--- src/rtl/probe_msg_tx.sv ---
// Announces the probe menu state as a short ASCII line over a valid/ready text sink,
// and tracks the sink's cursor column as characters are accepted.
module probe_msg_tx #(
    parameter logic EOL_LF = 1'b1
) (
    input  logic       CLK,
    input  logic       RST_N,
    input  logic [2:0] PRB_ST,
    input  logic       CLR_XPOS,
    input  logic       TX_READY,
    output logic [7:0] TX_DATA,
    output logic       TX_VALID,
    output logic [6:0] XPOS,
    output logic       BUSY,
    output logic       MSG_DONE
);

    typedef enum logic [2:0] {
        S_IDLE,
        S_SEND,
        S_CR,
        S_LF,
        S_DONE
    } state_t;

    state_t     r_state;
    logic [2:0] r_prbQ;
    logic [2:0] r_ann;
    logic [2:0] r_msg;
    logic [2:0] r_idx;
    logic [6:0] r_xpos;
    logic [7:0] r_txData;
    logic       r_txValid;
    logic       r_busy;
    logic       r_msgDone;

    state_t     w_stateNext;
    logic [2:0] w_annNext;
    logic [2:0] w_msgNext;
    logic [2:0] w_idxNext;
    logic [6:0] w_xposNext;
    logic [7:0] w_txDataNext;
    logic       w_txValidNext;
    logic       w_xfer;

    function automatic logic [7:0] romChar(input logic [2:0] msg, input logic [2:0] idx);
        logic [39:0] text;
        logic [7:0]  ch;
        case (msg)
            3'd1:    text = 40'h4D4F44453F;
            3'd2:    text = 40'h52554E2041;
            3'd3:    text = 40'h53454C2042;
            3'd4:    text = 40'h53454C2043;
            default: text = 40'h0;
        endcase
        case (idx)
            3'd0:    ch = text[39:32];
            3'd1:    ch = text[31:24];
            3'd2:    ch = text[23:16];
            3'd3:    ch = text[15:8];
            3'd4:    ch = text[7:0];
            default: ch = 8'h00;
        endcase
        return ch;
    endfunction

    assign w_xfer = r_txValid & TX_READY;

    always_comb begin
        w_stateNext = r_state;
        w_annNext   = r_ann;
        w_msgNext   = r_msg;
        w_idxNext   = r_idx;
        w_xposNext  = r_xpos;
        case (r_state)
            // Only the latest registered probe state is compared, so states that
            // came and went during a message are never announced.
            S_IDLE: begin
                if (r_prbQ != r_ann) begin
                    w_annNext = r_prbQ;
                    if (r_prbQ >= 3'd1 && r_prbQ <= 3'd4) begin
                        w_msgNext   = r_prbQ;
                        w_idxNext   = 3'd0;
                        w_stateNext = S_SEND;
                    end
                end
            end
            S_SEND: begin
                if (w_xfer) begin
                    if (r_xpos != 7'd127) begin
                        w_xposNext = r_xpos + 7'd1;
                    end
                    if (r_idx == 3'd4) begin
                        w_stateNext = S_CR;
                    end else begin
                        w_idxNext = r_idx + 3'd1;
                    end
                end
            end
            S_CR: begin
                if (w_xfer) begin
                    w_xposNext  = 7'd0;
                    w_stateNext = EOL_LF ? S_LF : S_DONE;
                end
            end
            S_LF: begin
                if (w_xfer) begin
                    w_stateNext = S_DONE;
                end
            end
            S_DONE:  w_stateNext = S_IDLE;
            default: w_stateNext = S_IDLE;
        endcase
        if (CLR_XPOS) begin
            w_xposNext = 7'd0;
        end
    end

    // Character outputs are decoded from the next state so they can be registered
    // and stay stable while the sink stalls.
    always_comb begin
        w_txValidNext = 1'b0;
        w_txDataNext  = 8'h00;
        case (w_stateNext)
            S_SEND: begin
                w_txValidNext = 1'b1;
                w_txDataNext  = romChar(w_msgNext, w_idxNext);
            end
            S_CR: begin
                w_txValidNext = 1'b1;
                w_txDataNext  = 8'h0D;
            end
            S_LF: begin
                w_txValidNext = 1'b1;
                w_txDataNext  = 8'h0A;
            end
            default: begin
                w_txValidNext = 1'b0;
                w_txDataNext  = 8'h00;
            end
        endcase
    end

    always_ff @(posedge CLK) begin
        if (!RST_N) begin
            r_state   <= S_IDLE;
            r_prbQ    <= 3'd0;
            r_ann     <= 3'd0;
            r_msg     <= 3'd0;
            r_idx     <= 3'd0;
            r_xpos    <= 7'd0;
            r_txData  <= 8'h00;
            r_txValid <= 1'b0;
            r_busy    <= 1'b0;
            r_msgDone <= 1'b0;
        end else begin
            r_state   <= w_stateNext;
            r_prbQ    <= PRB_ST;
            r_ann     <= w_annNext;
            r_msg     <= w_msgNext;
            r_idx     <= w_idxNext;
            r_xpos    <= w_xposNext;
            r_txData  <= w_txDataNext;
            r_txValid <= w_txValidNext;
            r_busy    <= (w_stateNext != S_IDLE);
            r_msgDone <= (w_stateNext == S_DONE);
        end
    end

    assign TX_DATA  = r_txData;
    assign TX_VALID = r_txValid;
    assign XPOS     = r_xpos;
    assign BUSY     = r_busy;
    assign MSG_DONE = r_msgDone;

endmodule

--- config.mk ---
export PLATFORM = ihp-sg13g2
export DESIGN_NAME = probe_msg_tx
export DESIGN_NICKNAME = d
export VERILOG_FILES = /design/src/rtl/probe_msg_tx.sv
export SDC_FILE = /design/constraint.sdc
export NUM_CORES = 1
export LEC_CHECK = 0
export CAP_MARGIN = 10
export CORE_MARGIN = 35
export CORE_UTILIZATION = 50
export DETAILED_ROUTE_END_ITERATION = 8
export DONT_BUFFER_PORTS = 1
export GPL_TIMING_DRIVEN = 0
export PLACE_DENSITY = 0.67
export SETUP_SLACK_MARGIN = 0.15
export SYNTH_ARGS = -nofsm -noshare
export SYNTH_HDL_FRONTEND = slang
export SYNTH_SLANG_ARGS = --single-unit
--- constraint.sdc ---
create_clock -name CLK -period 2.2 [get_ports CLK]
set_input_delay 0.44 -clock CLK [delete_from_list [all_inputs] [get_ports CLK]]
set_output_delay 0.44 -clock CLK [all_outputs]
set_load 0.1 [all_outputs]
==> impl_metrics.toml <==
[status]
status = "completed"

[cts]
cts_tree = "done"
cts_hold_buf = 0
htreeDepth = 3
clock_latency_ps = 220
cts.sinks = 31
cts-root-buf = "buf_4"
clockBufferDepth = 2
cts_buffers = 9
clk_pin_slew_ps = 40

[routing]
vias_per_cell = 5.67
drc_errors = 0
first_pass_iters = 4
finalWirelength_um = 6790
drt_iter0_markers = 90
routedWlPerCell_um = 21.9
num_vias = 1758
postRouteAntennaNets = 0

[grt]
grt_first_pass_wirelength_um = 10600
metal4_usage_pct = 0
grt_max_degree = 9
use_metal3_pct = 6.43
grt_pass1_vias = 1747
metal2_usage_pct = 9.16
top_usage_layer = "Metal2"
overflow = 0
grt_usage_pct = 3.83
grt_antenna_before_repair = 0

[die]
core_area_mm2 = 0.00722
taps = 0
die_y_um = 157
fp-row-count = 22
ios = 25
die_area_mm2 = 0.0247
start_util_pct = 52.5
fp.dieW_um = 157

[timing]
skew_ps = 5.69
finalHoldViolCount = 0
finalSetupViolCount = 0
fin_crit_sh_pct = 87.6
max_slew.worst_pin.slew_ps = 491
slew_headroom_pct = 80.4
fmax_mhz = 519
setup-tns-final_ps = 0
fanout_violations = 0
report.final.slew_viol_count = 0
period_needed_ps = 1930
rsz0062_at_grt = "yes"

[power_and_ir_drop]
internal-power_mw = 1.01
power_density_mw_per_mm2 = 303
ir_worst_vdd_mv = 3.37
seq_power_share_pct = 65.4
netSwitchingPower_uw = 276
combPwrFrac_pct = 12.6
p_leak_nw = 203
p_clk_share_pct = 21.9
swShare_pct = 21.4

[synthesis]
synth_cell_types = 37
synth-seq-area-share_pct = 40.0
postSynthCellCount = 257
avgSynthCellArea_um2 = 14.8
synth_top_cell_by_area = "dfrbpq_1"
syn_area_mm2 = 0.00380
ys_top_cells_by_area = "dfrbpq_1 40%, o21ai_1 7.4%, and2_1 5.5%"
synth_ff_type = "dfrbpq_1"
ys_warn_count = 1
ys_seq_elements = 31
yosysTopAreaCellShare_pct = 40.0

[finish]
final_cells = 310
regArea_mm2 = 0.00152
final_nets = 318
mostFrequentLayoutCells = "31 x tiehi, 31 x o21ai_1, 29 x dfrbpq_1, 23 x and2_1, 20 x nor2_1"
diodes = 0
fillers = 405
layout-drive-gt1-share_pct = 9.35
multi_input_area_mm2 = 0.00196
area_growth_pct = 12.1
postLayoutCellArea_mm2 = 0.00426
final_util_pct = 58.9

[setup_path]
crit_fanout = 8
cp-end-kind = "register"
arrival_ps = 2040
worstSetupPathType = "reg -> reg"
crit_path_start_kind = "register"
critPathRequiredTime_ps = 2310

[place]
place_congestion = 0.488
port_buffers = 0
hpwl_um = 5280
dpl-instance-area_mm2 = 0.00407
place_inst = 295

[job]
max-cap-violations = 0

[worst_hold_path]
hold_path_class = "in -> reg"
## cell families (layout without fill, tap and decap cells)
group                     after synthesis  after routing  synth area share, %
and+or+nand+nor                       127            127                 31.6
buffers and inverters                  28             51                 7.84
other                                   2             32                0.382
DFF                                    31             31                 40.0
AOI/OAI and AO/OA                      57             57                 15.3
xor gates and xnor gates                9              9                 3.44
muxes                                   3              3                 1.43
## synth_stat cells, types with 2 or more instances
library cell  number
nand2_1           17
mux2_1             3
and3_1             7
buf_1              6
xnor2_1            7
buf_4              2
a21o_1             6
a22oi_1            9
nand3_1            9
nand4_1            3
and2_1            23
xor2_1             2
nor3_2             3
or2_1              4
nor2b_1           11
nor4_1             3
inv_1             14
or3_1              3
buf_8              4
nor3_1             9
dfrbpq_1          31
nor2_2             2
o21ai_1           31
nand3b_1           2
a21oi_1            6
nand2b_1           6
nor2_1            20
a221oi_1           5
## worst paths after layout
kind | from | to | slack (ps) | cells past startpoint
setup / recovery | r_prbQ[1] | TX_DATA[0] | 270 | 12
hold / removal | PRB_ST[0] | r_prbQ[0] | 300 | 1
setup reg to reg | r_prbQ[1] | TX_DATA[0] | 270 | 12
hold reg to reg | r_ann[0] | r_ann[0] | 420 | 3
## power groups by stage
stage                     combinational [mW]  clock [mW]  sequential [mW]
final                                  0.163       0.283            0.843
after detailed placement               0.158           0            0.852
after floorplan                        0.129           0            0.847
after CTS                              0.159       0.293            0.844
after global placement                 0.152           0            0.852
after global routing                   0.179       0.315            0.845
## stage by stage
stage               hold WS [ps]  power, mW  setup WS, ps
floorplan                    381      0.976           463
global placement             407       1.00           180
detailed placement           415       1.01         -1.94
CTS                          293       1.30           197
global route                 277       1.34           128
finish                       303       1.29           272
## final cells by class
| type | count | area share, % |
|---|---|---|
| Timing Repair Buffer | 13 | 2.39 |
| Buffer | 14 | 5.24 |
| Sequential cell | 31 | 35.8 |
| Clock buffer | 9 | 3.07 |
| Multi-Input combinational cell | 196 | 46.2 |
| Tie cell | 32 | 5.46 |
| Inverter | 14 | 1.79 |
| Clock inverter | 1 | 0.128 |
## timing repair
item                                    4_1_cts  5_1_grt
endpoints found under the setup margin        6        5
setup buffers                                 1        4
pin swaps                                     1        2
gates resized for setup                       1        2
## critical path, cell delays in order (launching register included)
cell and delay, ps:
dfrbpq_1 200, buf_8 80, buf_1 160, xor2_1 140, o21ai_1 130, a221oi_1 140
o21ai_1 180, buf_4 150, buf_1 170, nor3_1 80, a22oi_1 90, nand4_1 170
and3_1 120
## state kept, by name, indices dropped and copies added (netlist names)
register / count
r_idx: 3
r_msg: 3
TX_VALID: 1
XPOS: 7
BUSY: 1
r_ann: 3
r_state: 3
r_prbQ: 3
TX_DATA: 7
## per-layer routing
metal	wire, um	vias to the layer above
Metal2	3630	749
Metal3	3050	28
Metal4	115	0
Metal5	0	-
Metal1	-	981
Power figures use the tool's default switching activity.
